$ cat src/rtl/snn_pkg.sv
// Shared types and helpers for the spike winner-select classifier.
// Optional margin output is enabled with SPIKE_WINNER_MARGIN_EN.
package snn_pkg;

  typedef enum logic [1:0] {WS_IDLE, WS_SCAN, WS_DONE} winner_state_t;

  // Index width must stay at least one bit even for tiny neuron counts.
  function automatic int clog2_min1(input int n);
    return (n <= 2) ? 1 : $clog2(n);
  endfunction

endpackage

$ cat src/rtl/max_compare_step.sv
// One element of the running-maximum scan: updates best index/count and tie flag.
// With SPIKE_WINNER_MARGIN_EN the runner-up count is tracked as well.
module max_compare_step #(
  parameter int COUNTER_SIZE = 4,
  parameter int IDX_W        = 4
) (
  input  logic [IDX_W-1:0]        cur_idx,
  input  logic [COUNTER_SIZE-1:0] cur_val,
  input  logic [IDX_W-1:0]        best_idx_in,
  input  logic [COUNTER_SIZE-1:0] best_cnt_in,
  input  logic                    tie_in,
`ifdef SPIKE_WINNER_MARGIN_EN
  input  logic [COUNTER_SIZE-1:0] second_in,
  output logic [COUNTER_SIZE-1:0] second_out,
`endif
  output logic [IDX_W-1:0]        best_idx_out,
  output logic [COUNTER_SIZE-1:0] best_cnt_out,
  output logic                    tie_out
);

  always_comb begin
    best_idx_out = best_idx_in;
    best_cnt_out = best_cnt_in;
    tie_out      = tie_in;
`ifdef SPIKE_WINNER_MARGIN_EN
    second_out   = second_in;
`endif
    if (cur_val > best_cnt_in) begin
      best_idx_out = cur_idx;
      best_cnt_out = cur_val;
      tie_out      = 1'b0;
`ifdef SPIKE_WINNER_MARGIN_EN
      second_out   = best_cnt_in;
`endif
    end else if (cur_val == best_cnt_in && cur_idx != '0) begin
      // Lowest index keeps the win; an equal runner-up means zero margin.
      tie_out      = 1'b1;
`ifdef SPIKE_WINNER_MARGIN_EN
      second_out   = cur_val;
`endif
    end
`ifdef SPIKE_WINNER_MARGIN_EN
    else if (cur_val > second_in) begin
      second_out   = cur_val;
    end
`endif
  end

endmodule

$ cat src/rtl/spike_winner_select.sv
// Snapshots output-layer spike counts on start, scans one neuron per clock and
// reports the arg-max. Define SPIKE_WINNER_MARGIN_EN to add the margin output.
module spike_winner_select
  import snn_pkg::*;
#(
  parameter  int NUM_INPUTS   = 10,
  parameter  int COUNTER_SIZE = 4,
  localparam int IDX_W        = clog2_min1(NUM_INPUTS)
) (
  input  logic                    clk,
  input  logic                    rst,
  input  logic [COUNTER_SIZE-1:0] counts_in [NUM_INPUTS],
  input  logic                    start,
  output logic                    busy,
  output logic                    done,
  output logic [IDX_W-1:0]        winner_idx,
  output logic [COUNTER_SIZE-1:0] winner_count,
  output logic                    tie,
  output logic                    no_spike,
`ifdef SPIKE_WINNER_MARGIN_EN
  output logic [COUNTER_SIZE-1:0] margin,
`endif
  output logic                    clear_counts
);

  localparam logic [IDX_W-1:0] LAST_IDX = IDX_W'(NUM_INPUTS - 1);

  winner_state_t           state_q, state_d;
  logic [COUNTER_SIZE-1:0] snap_q [NUM_INPUTS];
  logic [COUNTER_SIZE-1:0] snap_d [NUM_INPUTS];
  logic [IDX_W-1:0]        scan_idx_q, scan_idx_d;
  logic [IDX_W-1:0]        best_idx_q, best_idx_d;
  logic [COUNTER_SIZE-1:0] best_cnt_q, best_cnt_d;
  logic                    tie_r_q, tie_r_d;
  logic                    busy_q, busy_d;
  logic                    done_q, done_d;
  logic                    clear_q, clear_d;
  logic [IDX_W-1:0]        winner_idx_q, winner_idx_d;
  logic [COUNTER_SIZE-1:0] winner_count_q, winner_count_d;
  logic                    tie_q, tie_d;
  logic                    no_spike_q, no_spike_d;

  logic [IDX_W-1:0]        step_idx;
  logic [COUNTER_SIZE-1:0] step_cnt;
  logic                    step_tie;
`ifdef SPIKE_WINNER_MARGIN_EN
  logic [COUNTER_SIZE-1:0] second_q, second_d, step_second;
  logic [COUNTER_SIZE-1:0] margin_q, margin_d;
`endif

  max_compare_step #(
    .COUNTER_SIZE (COUNTER_SIZE),
    .IDX_W        (IDX_W)
  ) u_step (
    .cur_idx      (scan_idx_q),
    .cur_val      (snap_q[scan_idx_q]),
    .best_idx_in  (best_idx_q),
    .best_cnt_in  (best_cnt_q),
    .tie_in       (tie_r_q),
`ifdef SPIKE_WINNER_MARGIN_EN
    .second_in    (second_q),
    .second_out   (step_second),
`endif
    .best_idx_out (step_idx),
    .best_cnt_out (step_cnt),
    .tie_out      (step_tie)
  );

  always_comb begin
    state_d        = state_q;
    snap_d         = snap_q;
    scan_idx_d     = scan_idx_q;
    best_idx_d     = best_idx_q;
    best_cnt_d     = best_cnt_q;
    tie_r_d        = tie_r_q;
    busy_d         = busy_q;
    done_d         = 1'b0;
    clear_d        = 1'b0;
    winner_idx_d   = winner_idx_q;
    winner_count_d = winner_count_q;
    tie_d          = tie_q;
    no_spike_d     = no_spike_q;
`ifdef SPIKE_WINNER_MARGIN_EN
    second_d       = second_q;
    margin_d       = margin_q;
`endif
    case (state_q)
      WS_IDLE: begin
        if (start) begin
          snap_d     = counts_in;
          scan_idx_d = '0;
          best_idx_d = '0;
          best_cnt_d = '0;
          tie_r_d    = 1'b0;
`ifdef SPIKE_WINNER_MARGIN_EN
          second_d   = '0;
`endif
          busy_d     = 1'b1;
          state_d    = WS_SCAN;
        end
      end
      WS_SCAN: begin
        best_idx_d = step_idx;
        best_cnt_d = step_cnt;
        tie_r_d    = step_tie;
`ifdef SPIKE_WINNER_MARGIN_EN
        second_d   = step_second;
`endif
        if (scan_idx_q == LAST_IDX) begin
          // Results land together with done so they are valid in the DONE cycle.
          state_d        = WS_DONE;
          done_d         = 1'b1;
          clear_d        = 1'b1;
          winner_idx_d   = step_idx;
          winner_count_d = step_cnt;
          no_spike_d     = (step_cnt == '0);
          tie_d          = step_tie && (step_cnt != '0);
`ifdef SPIKE_WINNER_MARGIN_EN
          margin_d       = (step_tie || step_cnt == '0) ? '0 : step_cnt - step_second;
`endif
        end else begin
          scan_idx_d = scan_idx_q + IDX_W'(1);
        end
      end
      WS_DONE: begin
        busy_d  = 1'b0;
        state_d = WS_IDLE;
      end
      default: begin
        busy_d  = 1'b0;
        state_d = WS_IDLE;
      end
    endcase
  end

  always_ff @(posedge clk) begin
    if (rst) begin
      state_q        <= WS_IDLE;
      for (int i = 0; i < NUM_INPUTS; i++) snap_q[i] <= '0;
      scan_idx_q     <= '0;
      best_idx_q     <= '0;
      best_cnt_q     <= '0;
      tie_r_q        <= 1'b0;
      busy_q         <= 1'b0;
      done_q         <= 1'b0;
      clear_q        <= 1'b0;
      winner_idx_q   <= '0;
      winner_count_q <= '0;
      tie_q          <= 1'b0;
      no_spike_q     <= 1'b0;
`ifdef SPIKE_WINNER_MARGIN_EN
      second_q       <= '0;
      margin_q       <= '0;
`endif
    end else begin
      state_q        <= state_d;
      snap_q         <= snap_d;
      scan_idx_q     <= scan_idx_d;
      best_idx_q     <= best_idx_d;
      best_cnt_q     <= best_cnt_d;
      tie_r_q        <= tie_r_d;
      busy_q         <= busy_d;
      done_q         <= done_d;
      clear_q        <= clear_d;
      winner_idx_q   <= winner_idx_d;
      winner_count_q <= winner_count_d;
      tie_q          <= tie_d;
      no_spike_q     <= no_spike_d;
`ifdef SPIKE_WINNER_MARGIN_EN
      second_q       <= second_d;
      margin_q       <= margin_d;
`endif
    end
  end

  assign busy         = busy_q;
  assign done         = done_q;
  assign clear_counts = clear_q;
  assign winner_idx   = winner_idx_q;
  assign winner_count = winner_count_q;
  assign tie          = tie_q;
  assign no_spike     = no_spike_q;
`ifdef SPIKE_WINNER_MARGIN_EN
  assign margin       = margin_q;
`endif

endmodule

$ cat config.mk
export PLATFORM = asap7
export DESIGN_NAME = spike_winner_select
export DESIGN_NICKNAME = d
export VERILOG_FILES = /design/src/rtl/snn_pkg.sv /design/src/rtl/max_compare_step.sv /design/src/rtl/spike_winner_select.sv
export SDC_FILE = /design/constraint.sdc
export NUM_CORES = 1
export LEC_CHECK = 0
export BUFFER_PORTS_ARGS = -buffer_cell BUFx4_ASAP7_75t_R
export CAP_MARGIN = 20
export CORE_MARGIN = 0.75
export CORE_UTILIZATION = 59
export CORNER = TC
export CTS_CLUSTER_DIAMETER = 25
export CTS_CLUSTER_SIZE = 16
export DETAILED_ROUTE_END_ITERATION = 12
export HOLD_SLACK_MARGIN = 2.0
export PLACE_DENSITY_LB_ADDON = 0.1
export REMOVE_ABC_BUFFERS = 1
export SLEW_MARGIN = 30
export SYNTH_ARGS = -nofsm -noshare
export SYNTH_HDL_FRONTEND = slang
export SYNTH_HIERARCHICAL = 1
export SYNTH_MINIMUM_KEEP_SIZE = 0
export SYNTH_SLANG_ARGS = --single-unit
$ cat constraint.sdc
# times in ps, capacitances in fF
create_clock -name clk -period 1100 [get_ports clk]
set_clock_uncertainty 15 [all_clocks]
set_input_delay 165 -clock clk [delete_from_list [all_inputs] [get_ports clk]]
set_output_delay 165 -clock clk [all_outputs]
set_load 2 [all_outputs]
$ cat asap7_excerpts/config.mk
# Some lines of asap7/config.mk
# A value set with ?= is a default, which the design's own settings replace.
export DONT_USE_CELLS          = *x1p*_ASAP7* *xp*_ASAP7*
export DONT_USE_CELLS          += SDF* ICG*
export IO_PLACER_H             ?= M4
export IO_PLACER_V             ?= M5
export MIN_ROUTING_LAYER       ?= M2
export MIN_CLK_ROUTING_LAYER   ?= M4
export MAX_ROUTING_LAYER       ?= M7
$ cat asap7_excerpts/tech.lef
# Some lines of asap7/lef/asap7_tech_1x_201209.lef
LAYER M1
  TYPE ROUTING ;
  DIRECTION VERTICAL ;
  PITCH 0.036 ;
  WIDTH 0.018 ;
END M1
LAYER M2
  TYPE ROUTING ;
  DIRECTION HORIZONTAL ;
  WIDTH 0.018 ;
  PITCH 0.045 0.036 ;
END M2
LAYER M3
  TYPE ROUTING ;
  DIRECTION VERTICAL ;
  PITCH 0.036 ;
  WIDTH 0.018 ;
END M3
LAYER M4
  TYPE ROUTING ;
  DIRECTION HORIZONTAL ;
  PITCH 0.048 ;
  WIDTH 0.024 ;
END M4
LAYER M5
  TYPE ROUTING ;
  DIRECTION VERTICAL ;
  PITCH 0.048 ;
  WIDTH 0.024 ;
END M5
LAYER M6
  TYPE ROUTING ;
  DIRECTION HORIZONTAL ;
  PITCH 0.064 ;
  WIDTH 0.032 ;
END M6
LAYER M7
  TYPE ROUTING ;
  DIRECTION VERTICAL ;
  PITCH 0.064 ;
  WIDTH 0.032 ;
  TYPE ROUTING ;
  DIRECTION VERTICAL ;
END M7
# Some lines of asap7/lef/asap7sc7p5t_28_R_1x_220121a.lef
SITE asap7sc7p5t
  CLASS CORE ;
  SIZE 0.054 BY 0.270 ;
END asap7sc7p5t
$ cat asap7_excerpts/setRC.tcl
# Some lines of asap7/setRC.tcl
# Resistance in kohm and capacitance in fF, per um of wire. Final timing uses extracted values instead.
set_layer_rc -layer M2 -resistance 4.62311E-02 -capacitance 1.84542E-01
set_layer_rc -layer M3 -resistance 3.63251E-02 -capacitance 1.53955E-01
set_layer_rc -layer M4 -resistance 2.03083E-02 -capacitance 1.89434E-01
set_layer_rc -layer M5 -resistance 1.93005E-02 -capacitance 1.71593E-01
set_layer_rc -layer M6 -resistance 1.18619E-02 -capacitance 1.76146E-01
set_layer_rc -layer M7 -resistance 1.25311E-02 -capacitance 1.47030E-01
set_wire_rc -signal -resistance 3.23151E-02 -capacitance 1.73323E-01
set_wire_rc -clock -resistance 5.13971E-02 -capacitance 1.44549E-01
$ cat asap7_excerpts/cells.lib
/* Parts of the Liberty data used for synthesis and timing (excerpt, values as in the source). It
   holds, for a selection of cell families, the type with the most total area after synthesis of the
   first run. It also covers part of the worst setup path after synthesis of the first run. Some of
   that path's arcs have their delay table, in full. The other tables are samples, cut to their
   first index points. Units and nominal conditions, the same in each file, are given once.
   Everything else is left out. */
/* asap7/lib/NLDM/asap7sc7p5t_AO_RVT_TT_nldm_211120.lib.gz */
library (asap7sc7p5t_AO_RVT_TT_nldm_211120) {
  delay_model : table_lookup;
  capacitive_load_unit (1,ff);
  leakage_power_unit : "1pW";
  time_unit : "1ps";
  voltage_unit : "1V";
  nom_temperature : 25;
  nom_voltage : 0.7;
  operating_conditions (PVT_0P7V_25C) {
    process : 1;
    temperature : 25;
    voltage : 0.7;
  }
  cell (AO21x1_ASAP7_75t_R) {
    area : 0.08748;
    leakage_power () {
      value : 121.333;
    }
    pin (Y) {
      direction : output;
      function : "(A1 * A2) + (B)";
      max_capacitance : 46.08;
    }
    pin (A1) {
      direction : input;
      capacitance : 0.556025;
    }
    pin (A2) {
      direction : input;
      capacitance : 0.57002;
    }
    pin (B) {
      direction : input;
      capacitance : 0.570737;
    }
  }
}
/* asap7/lib/NLDM/asap7sc7p5t_INVBUF_RVT_TT_nldm_220122.lib.gz */
library (asap7sc7p5t_INVBUF_RVT_TT_nldm_211120) {
  lu_table_template (delay_template_7x7_x1) {
    variable_1 : input_net_transition;
    variable_2 : total_output_net_capacitance;
  }
  cell (BUFx4f_ASAP7_75t_R) {
    area : 0.11664;
    pin (Y) {
      direction : output;
      function : "A";
      max_capacitance : 184.32;
      timing () {
        related_pin : "A";
        timing_sense : positive_unate;
        timing_type : combinational;
        cell_rise (delay_template_7x7_x1) {
          index_1 ("5, 10, 20, 40, 80, 160, 320");
          index_2 ("2.88, 5.76, 11.52, 23.04, 46.08, 92.16, 184.32");
          values ( \
            "16.4517, 19.7201, 25.7617, 37.3911, 60.3865, 106.334, 197.976", \
            "18.1406, 21.4667, 27.5154, 39.1462, 62.1463, 108.011, 199.651", \
            "21.4466, 24.7324, 30.7449, 42.3014, 65.3089, 111.178, 202.82", \
            "26.5543, 29.9432, 36.0322, 47.7255, 70.6173, 116.476, 208.111", \
            "33.5694, 37.0291, 43.1207, 54.7874, 77.8229, 123.516, 215.26", \
            "42.7992, 46.5613, 52.7835, 64.3543, 87.3616, 133.341, 225.055", \
            "54.4709, 58.7479, 65.3142, 77.0035, 99.8476, 146.332, 237.401" \
          );
        }
      }
    }
    pin (A) {
      direction : input;
      capacitance : 1.00419;
    }
  }
  cell (INVx1_ASAP7_75t_R) {
    area : 0.04374;
    leakage_power () {
      value : 51.1588;
    }
    pin (Y) {
      direction : output;
      function : "!A";
      max_capacitance : 46.08;
    }
    pin (A) {
      direction : input;
      capacitance : 0.619928;
    }
  }
}
/* asap7/lib/NLDM/asap7sc7p5t_OA_RVT_TT_nldm_211120.lib.gz */
library (asap7sc7p5t_OA_RVT_TT_nldm_211120) {
  cell (OA211x2_ASAP7_75t_R) {
    area : 0.11664;
    leakage_power () {
      value : 158.446;
    }
    pin (Y) {
      direction : output;
      function : "(A1 * B * C) + (A2 * B * C)";
      max_capacitance : 92.16;
    }
    pin (A1) {
      direction : input;
      capacitance : 0.488092;
    }
    pin (A2) {
      direction : input;
      capacitance : 0.516908;
    }
    pin (B) {
      direction : input;
      capacitance : 0.393812;
    }
    pin (C) {
      direction : input;
      capacitance : 0.404454;
    }
  }
}
/* asap7/lib/NLDM/asap7sc7p5t_SEQ_RVT_TT_nldm_220123.lib */
library (asap7sc7p5t_SEQ_RVT_TT_nldm_220123) {
  power_lut_template (passive_power_template_7x1) {
    variable_1 : input_transition_time;
  }
  cell (DFFHQNx1_ASAP7_75t_R) {
    area : 0.2916;
    leakage_power () {
      value : 229.737;
    }
    pin (QN) {
      direction : output;
      function : "IQN";
      max_capacitance : 46.08;
    }
    pin (CLK) {
      direction : input;
      capacitance : 0.474736;
      internal_power () {
        when : "(!D * !QN)";
        fall_power (passive_power_template_7x1) {
          index_1 ("5, 10");
          values ( \
            "0.573837, 0.570405" \
          );
        }
      }
    }
    pin (D) {
      direction : input;
      capacitance : 0.558822;
    }
    ff (IQN,IQNN) {
      clocked_on : "CLK";
      next_state : "!D";
    }
  }
}
/* asap7/lib/NLDM/asap7sc7p5t_SIMPLE_RVT_TT_nldm_211120.lib.gz */
library (asap7sc7p5t_SIMPLE_RVT_TT_nldm_211120) {
  lu_table_template (delay_template_7x7_x1) {
    variable_1 : input_net_transition;
    variable_2 : total_output_net_capacitance;
  }
  cell (NAND2x1_ASAP7_75t_R) {
    area : 0.08748;
    leakage_power () {
      value : 91.2355;
    }
    pin (Y) {
      direction : output;
      function : "(!A) + (!B)";
      max_capacitance : 46.08;
      timing () {
        related_pin : "B";
        timing_sense : negative_unate;
        timing_type : combinational;
        cell_fall (delay_template_7x7_x1) {
          index_1 ("5, 10, 20, 40, 80, 160, 320");
          index_2 ("0.72, 1.44, 2.88, 5.76, 11.52, 23.04, 46.08");
          values ( \
            "6.5223, 8.65977, 12.8212, 21.0656, 37.5115, 70.413, 136.198", \
            "8.14373, 10.2745, 14.4145, 22.6994, 39.1016, 72.107, 137.834", \
            "10.2158, 13.1088, 17.7457, 25.9856, 42.3784, 75.3163, 141.036", \
            "12.9037, 16.8992, 23.1671, 32.7547, 49.335, 82.1571, 147.899", \
            "15.9811, 21.3879, 30.0204, 43.0511, 62.8081, 95.4389, 161.352", \
            "19.2702, 26.6206, 38.4652, 56.308, 82.4591, 122.475, 188.335", \
            "21.6028, 31.7518, 47.6553, 72.2157, 108.6, 161.703, 241.635" \
          );
        }
      }
    }
    pin (A) {
      direction : input;
      capacitance : 0.990183;
    }
    pin (B) {
      direction : input;
      capacitance : 0.990331;
    }
  }
  cell (OR3x1_ASAP7_75t_R) {
    area : 0.08748;
    pin (Y) {
      direction : output;
      function : "(A) + (B) + (C)";
      max_capacitance : 46.08;
      timing () {
        related_pin : "C";
        timing_sense : positive_unate;
        timing_type : combinational;
        cell_fall (delay_template_7x7_x1) {
          index_1 ("5, 10, 20, 40, 80, 160, 320");
          index_2 ("0.72, 1.44, 2.88, 5.76, 11.52, 23.04, 46.08");
          values ( \
            "27.9606, 31.5357, 37.4773, 47.77, 66.8839, 104.335, 178.991", \
            "29.074, 32.6708, 38.621, 48.8835, 68.0187, 105.477, 180.134", \
            "31.1625, 34.7543, 40.6799, 50.9759, 70.111, 107.56, 182.219", \
            "34.8504, 38.4776, 44.4442, 54.7112, 73.8859, 111.315, 185.969", \
            "40.131, 43.9123, 50.0861, 60.5315, 79.814, 117.305, 191.944", \
            "47.9471, 51.9898, 58.5046, 69.3361, 88.8213, 126.511, 201.259", \
            "60.1479, 64.6324, 71.6151, 82.9485, 102.859, 140.383, 215.225" \
          );
        }
      }
    }
    pin (A) {
      direction : input;
      capacitance : 0.591509;
    }
    pin (B) {
      direction : input;
      capacitance : 0.553062;
    }
    pin (C) {
      direction : input;
      capacitance : 0.553348;
    }
  }
}
== Cells and area after synthesis of the first run, for the excerpt's cell types ==
{| class="wikitable"
|+ Cells by type
! cell !! number !! area of all instances (um^2)
|-
| DFFHQNx1 || 67 || 19.537
|-
| OA211x2 || 59 || 6.882
|-
| NAND2x1 || 53 || 4.636
|-
| AO21x1 || 32 || 2.799
|-
| INVx1 || 55 || 2.406
|-
| OR3x1 || 10 || 0.875
|-
| BUFx4f || 2 || 0.233
|-
| other types (23) || 109 || 11.095
|-
| all cells || 387 || 48.464
|}

== Cell delays on the worst setup path before layout of the first run ==
Ideal clock, no wire load.

* Path kind: flip-flop to flip-flop
* Launch clock arrival: 0.0 ps

{| class="wikitable"
|+ Arc by arc
! cell !! pins !! edge in and out !! input slew (ps) !! load capacitance (fF) !! cell delay (ps) !! arrival at the output (ps)
|-
| DFFHQNx1 || CLK -> QN || rise -> rise || 0.0 || 1.09 || 47.6 || 47.6
|-
| BUFx3 || A -> Y || rise -> rise || 21.4 || 9.00 || 31.7 || 79.4
|-
| BUFx4f || A -> Y || rise -> rise || 30.4 || 8.78 || 30.6 || 110.0
|-
| BUFx3 || A -> Y || rise -> rise || 23.6 || 6.87 || 29.4 || 139.4
|-
| NOR2x1 || A -> Y || rise -> fall || 24.4 || 0.57 || 14.0 || 153.4
|-
| AO21x1 || B -> Y || fall -> fall || 13.2 || 0.40 || 21.5 || 174.9
|-
| AO32x1 || B2 -> Y || fall -> fall || 7.9 || 2.47 || 37.1 || 212.0
|-
| XNOR2x2 || A -> Y || fall -> rise || 23.2 || 1.54 || 33.7 || 245.7
|-
| NAND2x1 || B -> Y || rise -> fall || 13.2 || 1.58 || 11.6 || 257.3
|-
| OR3x2 || A -> Y || fall -> fall || 14.4 || 4.75 || 43.3 || 300.7
|-
| NAND2x1 || B -> Y || fall -> rise || 25.9 || 3.42 || 27.0 || 327.6
|-
| AO21x1 || A2 -> Y || rise -> rise || 38.3 || 1.50 || 28.5 || 356.1
|-
| OR4x1 || D -> Y || rise -> rise || 18.2 || 0.62 || 18.8 || 374.9
|-
| INVx1 || A -> Y || rise -> fall || 9.4 || 1.07 || 8.7 || 383.6
|-
| OR3x1 || C -> Y || fall -> fall || 9.8 || 0.96 || 30.2 || 413.9
|-
| AOI21x1 || A2 -> Y || fall -> rise || 13.6 || 0.56 || 11.9 || 425.7
|}

* Arrival time: 425.7 ps
* Required time: 1063.8 ps
* Setup slack: 638.1 ps

==> results of run 1 <==
==> where the power goes <==
part           total (W)  internal, W  switching, W
clock network  0.0000473    0.0000230     0.0000243
logic          0.0000322    0.0000180     0.0000141
registers      0.0000799    0.0000764    0.00000345
==> flip-flops by register name (all words and copies together), names as in the netlist, 2 cells and up <==
| name | flops |
|---|---|
| snap_q | 40 |
| best_cnt_q | 4 |
| best_idx_q | 4 |
| scan_idx_q | 4 |
| winner_count | 4 |
| winner_idx | 4 |
| state_q | 2 |
==> layer usage <==
metal	track usage (%)	wire [µm]	share of wire, %	vias up
M3	19.3	425	51	191
M2	21.0	322	38	1796
M6	0	0	0	0
M7	0	0	0	-
M4	3.22	63	7.5	39
M1	-	-	-	1407
M5	3.42	26	3.1	0
==> worst max-delay path: stages, from the launching register on <==
cell and delay [ps]:
DFFHQNx2 141, NAND2x1 17, OA211x2 40, OR3x1 30, AO32x1 35, XNOR2x2 34, NAND2x1 13, OR3x2 46
NAND2x1 31, AO21x1 32, OR4x1 20, INVx1 9, OR3x1 31, AOI21x1 13
==> kinds of logic (layout without fill, tap and decap cells) <==
group / Yosys count / in the layout / synth area share, %
simple gates: 100 / 100 / 18.4
buf+inv: 87 / 129 / 10.7
flops: 67 / 67 / 40.3
fa+ha+maj: 1 / 1 / 0.301
xor+xnor: 4 / 4 / 1.32
compound gates: 128 / 128 / 28.9
==> cell type report <==
type | count | area (µm²) | area share, %
inverters | 55 | 2.41 | 4.37
well taps | 66 | 1.92 | 3.50
repair buffers | 58 | 5.88 | 10.7
clock buffers | 16 | 1.56 | 2.83
flip-flops and latches | 67 | 19.6 | 35.5
multi-input cells | 233 | 23.7 | 43.1
==> per-stage QoR <==
stage / setup WS (ps) / cells
2_1_floorplan: 540 / 355
3_3_place_gp: 583 / 479
3_5_place_dp: 572 / 479
4_1_cts: 570 / 495
5_1_grt: 546 / 495
6_report: 564 / 495
==> Yosys cell counts, types with 4 or more instances <==
master / number
DFFHQNx1: 67
OA211x2: 59
INVx1: 55
NAND2x1: 53
AO21x1: 32
BUFx2: 24
AO32x1: 14
OA21x2: 14
AND2x2: 11
OR3x1: 10
AND3x1: 8
NOR2x1: 8
OR4x1: 5
XNOR2x2: 4
==> worst max-delay path by stage <==
stage / endpoint / startpoint / depth (start not counted) / slack (ps)
finish: tie$_SDFFE_PP0P_ / scan_idx_q[0]$_SDFFE_PP0P_ / 13 / 564
global route: tie$_SDFFE_PP0P_ / scan_idx_q[0]$_SDFFE_PP0P_ / 13 / 546
CTS: tie$_SDFFE_PP0P_ / scan_idx_q[0]$_SDFFE_PP0P_ / 13 / 570
floorplan: tie$_SDFFE_PP0P_ / scan_idx_q[0]$_SDFFE_PP0P_ / 13 / 540
detailed placement: tie$_SDFFE_PP0P_ / scan_idx_q[0]$_SDFFE_PP0P_ / 13 / 572
global placement: tie$_SDFFE_PP0P_ / scan_idx_q[1]$_SDFFE_PP0P_ / 13 / 583
==> results.ini, run 1 <==
[timing]
worst_pin_slew_ps = 211
fin_crit_sh_pct = 48.7
relSlewSlack_pct = 34.2
hold_slack_ps = 56.7
post-route-min-period_ps = 536
hold_viol_final = 0
tns_ps = 0
rsz0062_at_grt = false
timing.fmax_ghz = 1.87
report.final.slew_viol_count = 0
setup_viol = 0

[setup_path]
rr_endpoint = tie$_SDFFE_PP0P_
cp.arrival_ps = 570
ff2ff_path_depth = 13
critPathKind = reg2reg
reg2reg_slack_ps = 564
critPathMaxFanout = 47
cp-end-kind = flip-flop
cp.required_ps = 1134
rr_startpoint = scan_idx_q[0]$_SDFFE_PP0P_
start_kind = flip-flop

[clock_network]
cts_resized = 0
clk_latency_ps = 63
ctsLongestPathBuffers = 2
clk_pin_slew_ps = 32
cts.sinks = 67
numCtsBuffers = 9
cts-htree-levels = 3
root_buffer = BUFx2
cts-hold-fix-buffers = 0
cts_setup_buffers = 0
cts_tree = built

[hold_path]
hold_depth = 3
hold_end = tie$_SDFFE_PP0P_
min_path_type = reg2reg
hp-start = tie$_SDFFE_PP0P_

[outcome]
status = complete, no violations

[grt]
track_usage_pct = 9.62
grt_overflow_total = 0
grt_first_pass_wirelength_um = 1380
grt_max_degree = 63
grt_pass1_vias = 3189

[cells_and_area]
final_nets = 467
finish.utilization_pct = 68.5
layout-drive-gt1-share_pct = 39.4
layout.cells.most_common = DFFHQNx1
final_cell_mix = DFFHQNx1, OA211x2, INVx1, BUFx4, NAND2x1
final.fill_count = 464
area_growth_pct = 13.6
antenna_cells = 0
stdcell_area_um2 = 55.0

[floorplan]
core_area_um2 = 80.4
row_count = 33
ios = 56
die_w_um = 10.6
initial_utilization_pct = 60.3
die-area_um2 = 112
fp.dieH_um = 10.6

[power]
p_per_area_mw_per_mm2 = 2900
vdd.ir_drop.worst_mv = 0.764
p_total_w = 0.000159
p_leak_nw = 49.4

[synth]
synth_area_per_cell_um2 = 0.125
synth_top_cells_by_area = DFFHQNx1, OA211x2, NAND2x1
yosys.cell_types.count = 30
synth-async-reset-ratio_pct = 0
yosys_warnings = 33
seq_area_frac_synth_pct = 40.3
synth_top_cell_by_area = DFFHQNx1
postSynthCellCount = 387
netlist.area_leader.share_pct = 40.3
netlist_area_um2 = 48.5
synthFlopType = DFFHQNx1
ys_ff_latch = 67

[drt]
via_count = 3433
drc = 0
vias_per_cell = 6.94
dr.pass1.iters = 4
wl_per_cell_um = 1.69
drt-total-wl_um = 838
drt_iter0_markers = 110
drtAntennaViolNets = 0

[placement]
place.detailed.hpwl_um = 571
io_buffers = 55
place_congestion = 0.562
place_area_um2 = 53.5

[job]
drv_cap = 0

Note: power is estimated with default switching activity, not from simulation.
==> run 2, diff against run 1 <==
--- a/config.mk
+++ b/config.mk
@@ -8,7 +8,7 @@
 export BUFFER_PORTS_ARGS = -buffer_cell BUFx4_ASAP7_75t_R
 export CAP_MARGIN = 20
 export CORE_MARGIN = 0.75
-export CORE_UTILIZATION = 59
+export CORE_UTILIZATION = 57
 export CORNER = TC
 export CTS_CLUSTER_DIAMETER = 25
 export CTS_CLUSTER_SIZE = 16
==> constraint.sdc (replaced) <==
# times in ps, capacitances in fF
create_clock -name clk -period 550 [get_ports clk]
set_clock_uncertainty 15 [all_clocks]
set_input_delay 82.5 -clock clk [delete_from_list [all_inputs] [get_ports clk]]
set_output_delay 82.5 -clock clk [all_outputs]
set_load 2 [all_outputs]
==> run 2 against run 1 <==
Net effect: die area is 3.0% higher; critical path depth unchanged; final cell count is 0.61% higher; clock power increased by 85%; worst hold slack got worse by 33 ps; combinational power rose by 110%; setup slack worse by 500 ps; routed wire length up 1.6%; count of clock-buffer cells in the layout fell by 3; via count is 3.1% higher; critical path type unchanged; largest cell class unchanged.
==> results.ini, run 2 (synthesis gave the netlist of run 1 again) <==
[timing]
relSlewSlack_pct = 33.9  ; -0.31 points
fin_crit_sh_pct = 87.6  ; +39 points
timing.fmax_ghz = 2.08  ; +11%
final.setup.worst_slack_ps = 68.3  ; -496 ps
hold_viol_final = 0  ; unchanged
post-route-min-period_ps = 482  ; -53.8 ps
report.final.slew_viol_count = 0  ; unchanged
worst_pin_slew_ps = 212  ; +1.00 ps
setup_viol = 0  ; unchanged
rsz0062_at_grt = false

[placement]
place_congestion = 0.561  ; -0.27%
place_area_um2 = 53.9  ; +0.71%
place_inst = 482  ; +0.63%
place.detailed.hpwl_um = 595  ; +4.1%
io_buffers = 55  ; unchanged
pre_cts_ws_ps = 75.7  ; -496 ps

[drt]
vias_per_cell = 7.11  ; +2.5%
via_count = 3540  ; +3.1%
drt-total-wl_um = 851  ; +1.6%
drc = 0  ; unchanged
drtAntennaViolNets = 0  ; unchanged
wl_per_cell_um = 1.71  ; +0.94%
dr.pass1.iters = 4  ; unchanged
drt_iter0_markers = 116  ; +5.5%

[floorplan]
core_area_um2 = 81.8  ; +1.8%
die_w_um = 10.7  ; +1.5%
fp.dieH_um = 10.7  ; +1.5%
die-area_um2 = 115  ; +3.0%
initial_utilization_pct = 59.3  ; -1.1 points
ios = 56  ; unchanged
row_count = 33  ; unchanged

[setup_path]
cp-end-kind = flip-flop
critPathKind = reg2reg
path_cells = INVx1 -> NAND2x1 -> OA21x2 -> AO32x1 -> XNOR2x2 -> NAND2x1 -> OR3x2 -> NAND2x1 -> AO21x1 -> OR4x1 -> INVx1 -> OR3x1 -> AOI21x1
cp.required_ps = 583  ; -551 ps
start_kind = flip-flop
cp.arrival_ps = 515  ; -55 ps
critPathSlowestCell = DFFHQNx1
critPathMaxStageDelay_ps = 85  ; -56 ps
critPathMaxFanout = 9  ; -81%
critPathMostFrequentCell = NAND2x1

[clock_network]
numCtsBuffers = 9  ; unchanged
ctsLongestPathBuffers = 2  ; unchanged
cts_tree = built
cts_resized = 0  ; unchanged
clk_pin_slew_ps = 32  ; about the same
cts.sinks = 67  ; unchanged
cts_setup_buffers = 0  ; unchanged
root_buffer = BUFx2
cts-htree-levels = 3  ; unchanged
clk_latency_ps = 64  ; about the same
cts-hold-fix-buffers = 0  ; unchanged

[cells_and_area]
final_nets = 470  ; +0.64%
antenna_cells = 0  ; unchanged
finalNonFillerCells = 498  ; +0.61%
largest_register = snap_q
area_growth_pct = 14.1
finish.utilization_pct = 67.6  ; -0.91 points
layout-drive-gt1-share_pct = 39.8  ; +0.42 points
stdcell_area_um2 = 55.3  ; +0.45%
largest_reg_flops = 40  ; unchanged
final_cell_mix = DFFHQNx1, OA211x2, INVx1, BUFx4, NAND2x1
layout.cells.most_common = DFFHQNx1

[grt]
grt_first_pass_wirelength_um = 1410  ; +1.7%
grt_pass1_vias = 3349  ; +5.0%
grt_max_degree = 48  ; -24%
grt_overflow_total = 0  ; unchanged
track_usage_pct = 9.50  ; -0.12 points

[power]
vdd.ir_drop.worst_mv = 1.49  ; +95%
p_per_area_mw_per_mm2 = 5650  ; +95%
p_total_w = 0.000312  ; +96%
p_leak_nw = 50.0  ; +1.1%

[hold_path]
min_path_type = in2reg

[outcome]
status = complete, no violations

[job]
drv_cap = 0  ; unchanged

run 2: cell types whose count changed in the layout (fill, tap and decap cells not counted), sizes merged:
cell  previous run  this run
INV             55        58
run 2: worst paths after layout:
kind                                   start                to  slack [ps]  depth (start not counted)
setup / recovery  scan_idx_q[2]$_SDFFE_PP0P_  tie$_SDFFE_PP0P_          68                         13
hold / removal                           rst  tie$_SDFFE_PP0P_          24                          2
setup reg to reg  scan_idx_q[2]$_SDFFE_PP0P_  tie$_SDFFE_PP0P_          68                         13
hold reg to reg             tie$_SDFFE_PP0P_  tie$_SDFFE_PP0P_          54                          3
run 2: metal layers:
metal	vias to the layer above	GRT usage (%)	wire length, µm
M1	1413	-	-
M2	1888	21.3	334
M3	197	19.2	417
M4	42	2.89	67
M5	0	3.04	32
M6	0	0	0
M7	-	0	0
run 2: cell type report:
cell class	instances	area, µm²
clock buffer	13	1.21
clock inverter	3	0.219
fill	437	26.5
inverter	55	2.41
multi-input combinational	233	23.7
sequential	67	19.6
tap	66	1.92
timing repair buffer	61	6.25
run 2: power breakdown:
| group | internal, W | switching (W) |
|---|---|---|
| Sequential | 0.000153 | 0.00000443 |
| Clock | 0.0000360 | 0.0000513 |
| Combinational | 0.0000365 | 0.0000312 |
run 2: through the flow:
step | hold slack (ps) | setup TNS, ps
after floorplan | 55.9 | -16.0
after global placement | 55.2 | 0
after detailed placement | 54.4 | 0
final | 23.8 | 0
after CTS | 23.7 | 0
after global routing | 20.1 | 0
run 2: critical path, delay by kind of cell, from the launching register on:
kind                   cells  cell delay, ps
AO/OA/AOI/OAI              4             109
AND/OR/NAND/NOR            6             163
buffers and inverters      2              60
flip-flops                 1              85
XOR/XNOR                   1              34
==> run 3, diff against run 2 <==
--- a/config.mk
+++ b/config.mk
@@ -8,7 +8,7 @@
 export BUFFER_PORTS_ARGS = -buffer_cell BUFx4_ASAP7_75t_R
 export CAP_MARGIN = 20
 export CORE_MARGIN = 0.75
-export CORE_UTILIZATION = 57
+export CORE_UTILIZATION = 59
 export CORNER = TC
 export CTS_CLUSTER_DIAMETER = 25
 export CTS_CLUSTER_SIZE = 16
@@ -22,3 +22,4 @@
 export SYNTH_HIERARCHICAL = 1
 export SYNTH_MINIMUM_KEEP_SIZE = 0
 export SYNTH_SLANG_ARGS = --single-unit
+export TNS_END_PERCENT = 5
==> constraint.sdc (replaced) <==
# times in ps, capacitances in fF
create_clock -name clk -period 590 [get_ports clk]
set_clock_uncertainty 15 [all_clocks]
set_input_delay 88.5 -clock clk [delete_from_list [all_inputs] [get_ports clk]]
set_output_delay 88.5 -clock clk [all_outputs]
set_load 2 [all_outputs]
==> run 3 against run 2 <==
Net effect: highest routed layer unchanged; fmax shrank 6.2%; final cell count shrank 0.20%; design area shrank 0.29%; clock power shrank 13%.
==> results.ini, run 3 (synthesis gave the netlist of run 1 again) <==
[floorplan]
die-area_um2 = 112  ; -2.9%
fp.dieH_um = 10.6  ; -1.5%
ios = 56  ; unchanged
die_w_um = 10.6  ; -1.5%
row_count = 33  ; unchanged
core_area_um2 = 80.4  ; -1.8%
initial_utilization_pct = 60.3  ; +1.1 points

[clock_network]
cts-hold-fix-buffers = 0  ; unchanged
cts.sinks = 67  ; unchanged
clk_latency_ps = 64  ; about the same
clk_pin_slew_ps = 35  ; +3 ps
cts_setup_buffers = 0  ; unchanged
cts_resized = 0  ; unchanged
numCtsBuffers = 9  ; unchanged
ctsLongestPathBuffers = 2  ; unchanged
root_buffer = BUFx2
cts-htree-levels = 3  ; unchanged
cts_tree = built

[timing]
relSlewSlack_pct = 35.6  ; +1.8 points
hold_viol_final = 0  ; unchanged
fin_crit_sh_pct = 87.0  ; -0.59 points
rsz0062_at_grt = false
tns_ps = 0  ; unchanged
post-route-min-period_ps = 513  ; +31.6 ps
setup_viol = 0  ; unchanged
worst_pin_slew_ps = 206  ; -5.62 ps
timing.fmax_ghz = 1.95  ; -6.2%
hold_slack_ps = 27.2  ; +3.41 ps
report.final.slew_viol_count = 0  ; unchanged

[drt]
wl_per_cell_um = 1.72  ; +0.44%
vias_per_cell = 6.93  ; -2.5%
drt-total-wl_um = 853  ; +0.24%
wl_m3_um = 426  ; +2.2%
via_count = 3443  ; -2.7%
dr.pass1.iters = 4  ; unchanged
drtAntennaViolNets = 0  ; unchanged
route.m4.wl_um = 71  ; +6.0%
drt_iter0_markers = 119  ; +2.6%
wl_m2_um = 326  ; -2.4%
drc = 0  ; unchanged

[cells_and_area]
largest_reg_flops = 40  ; unchanged
area_growth_pct = 13.7
final.fill_count = 471  ; +7.8%
multi_input_area_um2 = 23.7  ; unchanged
layout-drive-gt1-share_pct = 39.7  ; -0.14 points
largest_register = snap_q
finish.utilization_pct = 68.6  ; +1.0 points
seqCellArea_um2 = 19.6  ; unchanged
antenna_cells = 0  ; unchanged
final_cell_mix = DFFHQNx1, OA211x2, INVx1, BUFx4, NAND2x1
layout.cells.most_common = DFFHQNx1
final_nets = 470  ; unchanged

[setup_path]
critPathMostFrequentCell = NAND2x1
critPathKind = reg2reg
crit_start = scan_idx_q[0]$_SDFFE_PP0P_
start_kind = flip-flop
critPathMaxStageDelay_ps = 113  ; +28 ps
critPathTopFamily = simple AND/OR/NAND/NOR gates
cp-end-kind = flip-flop
rr_startpoint = scan_idx_q[0]$_SDFFE_PP0P_
critPathMaxFanout = 27  ; +18
path_cells = BUFx3 -> NAND2x1 -> OA21x2 -> OR3x1 -> AO32x1 -> XNOR2x2 -> NAND2x1 -> OR3x2 -> NAND2x1 -> AO21x1 -> OR4x1 -> INVx1 -> OR3x1 -> AOI21x1
critPathSlowestCell = DFFHQNx2
cp.arrival_ps = 553  ; +38 ps
cp.required_ps = 630  ; +46 ps
path_buf_inv = 2  ; unchanged

[power]
seqPwrFrac_pct = 51.8  ; +1.4 points
p_int_w = 0.000206  ; -8.4%
p_per_area_mw_per_mm2 = 5180  ; -8.2%
vdd.ir_drop.worst_mv = 1.26  ; -16%
swShare_pct = 27.7  ; -0.094 points
power_frac_clock_pct = 26.7  ; -1.3 points
pwr-share-comb_pct = 21.6  ; about the same
p_leak_nw = 49.7  ; -0.51%
p_total_w = 0.000286  ; -8.5%
p_switching_w = 0.0000793  ; -8.8%

[grt]
gr-usage-m2_pct = 21.8  ; +0.47 points
grt_first_pass_wirelength_um = 1430  ; +1.4%
track_usage_pct = 9.96  ; +0.46 points
use_m3_pct = 20.3  ; +1.1 points
grt_max_degree = 45  ; -6.3%
busiest_layer = M2
grt_overflow_total = 0  ; unchanged
m4_usage_pct = 2.85  ; -0.035 points
grt_pass1_vias = 3323  ; -0.78%

[outcome]
status = complete, no violations

[job]
drv_cap = 0  ; unchanged

[placement]
place.detailed.hpwl_um = 614  ; +3.2%
place_congestion = 0.545  ; -2.9%
io_buffers = 55  ; unchanged

[hold_path]
hp-start = rst
min_path_type = in2reg

## run 3: changes by cell type in the layout (fill, tap and decap cells not counted)
cell,before,now
BUFx4f,3,4
INVx3,3,1
BUFx10,1,0
BUFx2,9,10
## run 3: worst register-to-register path, stage delays in order (launching register included)
cell      delay, ps
DFFHQNx2        113
BUFx3            53
NAND2x1          12
OA21x2           18
OR3x1            28
AO32x1           37
XNOR2x2          34
NAND2x1          13
OR3x2            45
NAND2x1          32
AO21x1           31
OR4x1            20
INVx1            10
OR3x1            31
AOI21x1          13
## run 3: path summary, 6_finish.rpt
path                            cells past startpoint  slack [ps]          endpoint
worst max register to register                     14          77  tie$_SDFFE_PP0P_
worst min-delay path                                2          27  tie$_SDFFE_PP0P_
worst min register to register                      3          55  tie$_SDFFE_PP0P_
worst max-delay path                               14          77  tie$_SDFFE_PP0P_
## run 3: per-layer routing
metal  vias up  share of wire [%]
M7           -                  0
M2        1794                 38
M6           0                  0
M5           0                3.3
M3         195                 50
M4          42                8.3
M1        1412                  -
## run 3: final cells by class
class / count / area share (%)
well taps: 66 / 3.49
clock inverters: 1 / 0.132
multi-input cells: 233 / 43.0
repair buffers: 61 / 11.3
clock buffers: 14 / 2.17
flip-flops and latches: 67 / 35.5
inverters: 55 / 4.36
## run 3: through the flow
stage	worst slack, ps	std cells	cell area (µm²)
finish	76.7	497	55.1
global route	58.6	497	55.1
CTS	79.9	497	55.1
detailed placement	81.4	482	53.9
global placement	86.7	482	53.9
floorplan	29.6	355	45.7
## run 3: power groups by stage
| stage | registers (W) | clock network (W) | logic (W) |
|---|---|---|---|
| 2_1_floorplan | 0.000154 | 0 | 0.0000475 |
| 3_3_place_gp | 0.000154 | 0 | 0.0000604 |
| 3_5_place_dp | 0.000154 | 0 | 0.0000613 |
| 4_1_cts | 0.000148 | 0.0000766 | 0.0000615 |
| 5_1_grt | 0.000148 | 0.0000817 | 0.0000646 |
| 6_report | 0.000148 | 0.0000762 | 0.0000616 |
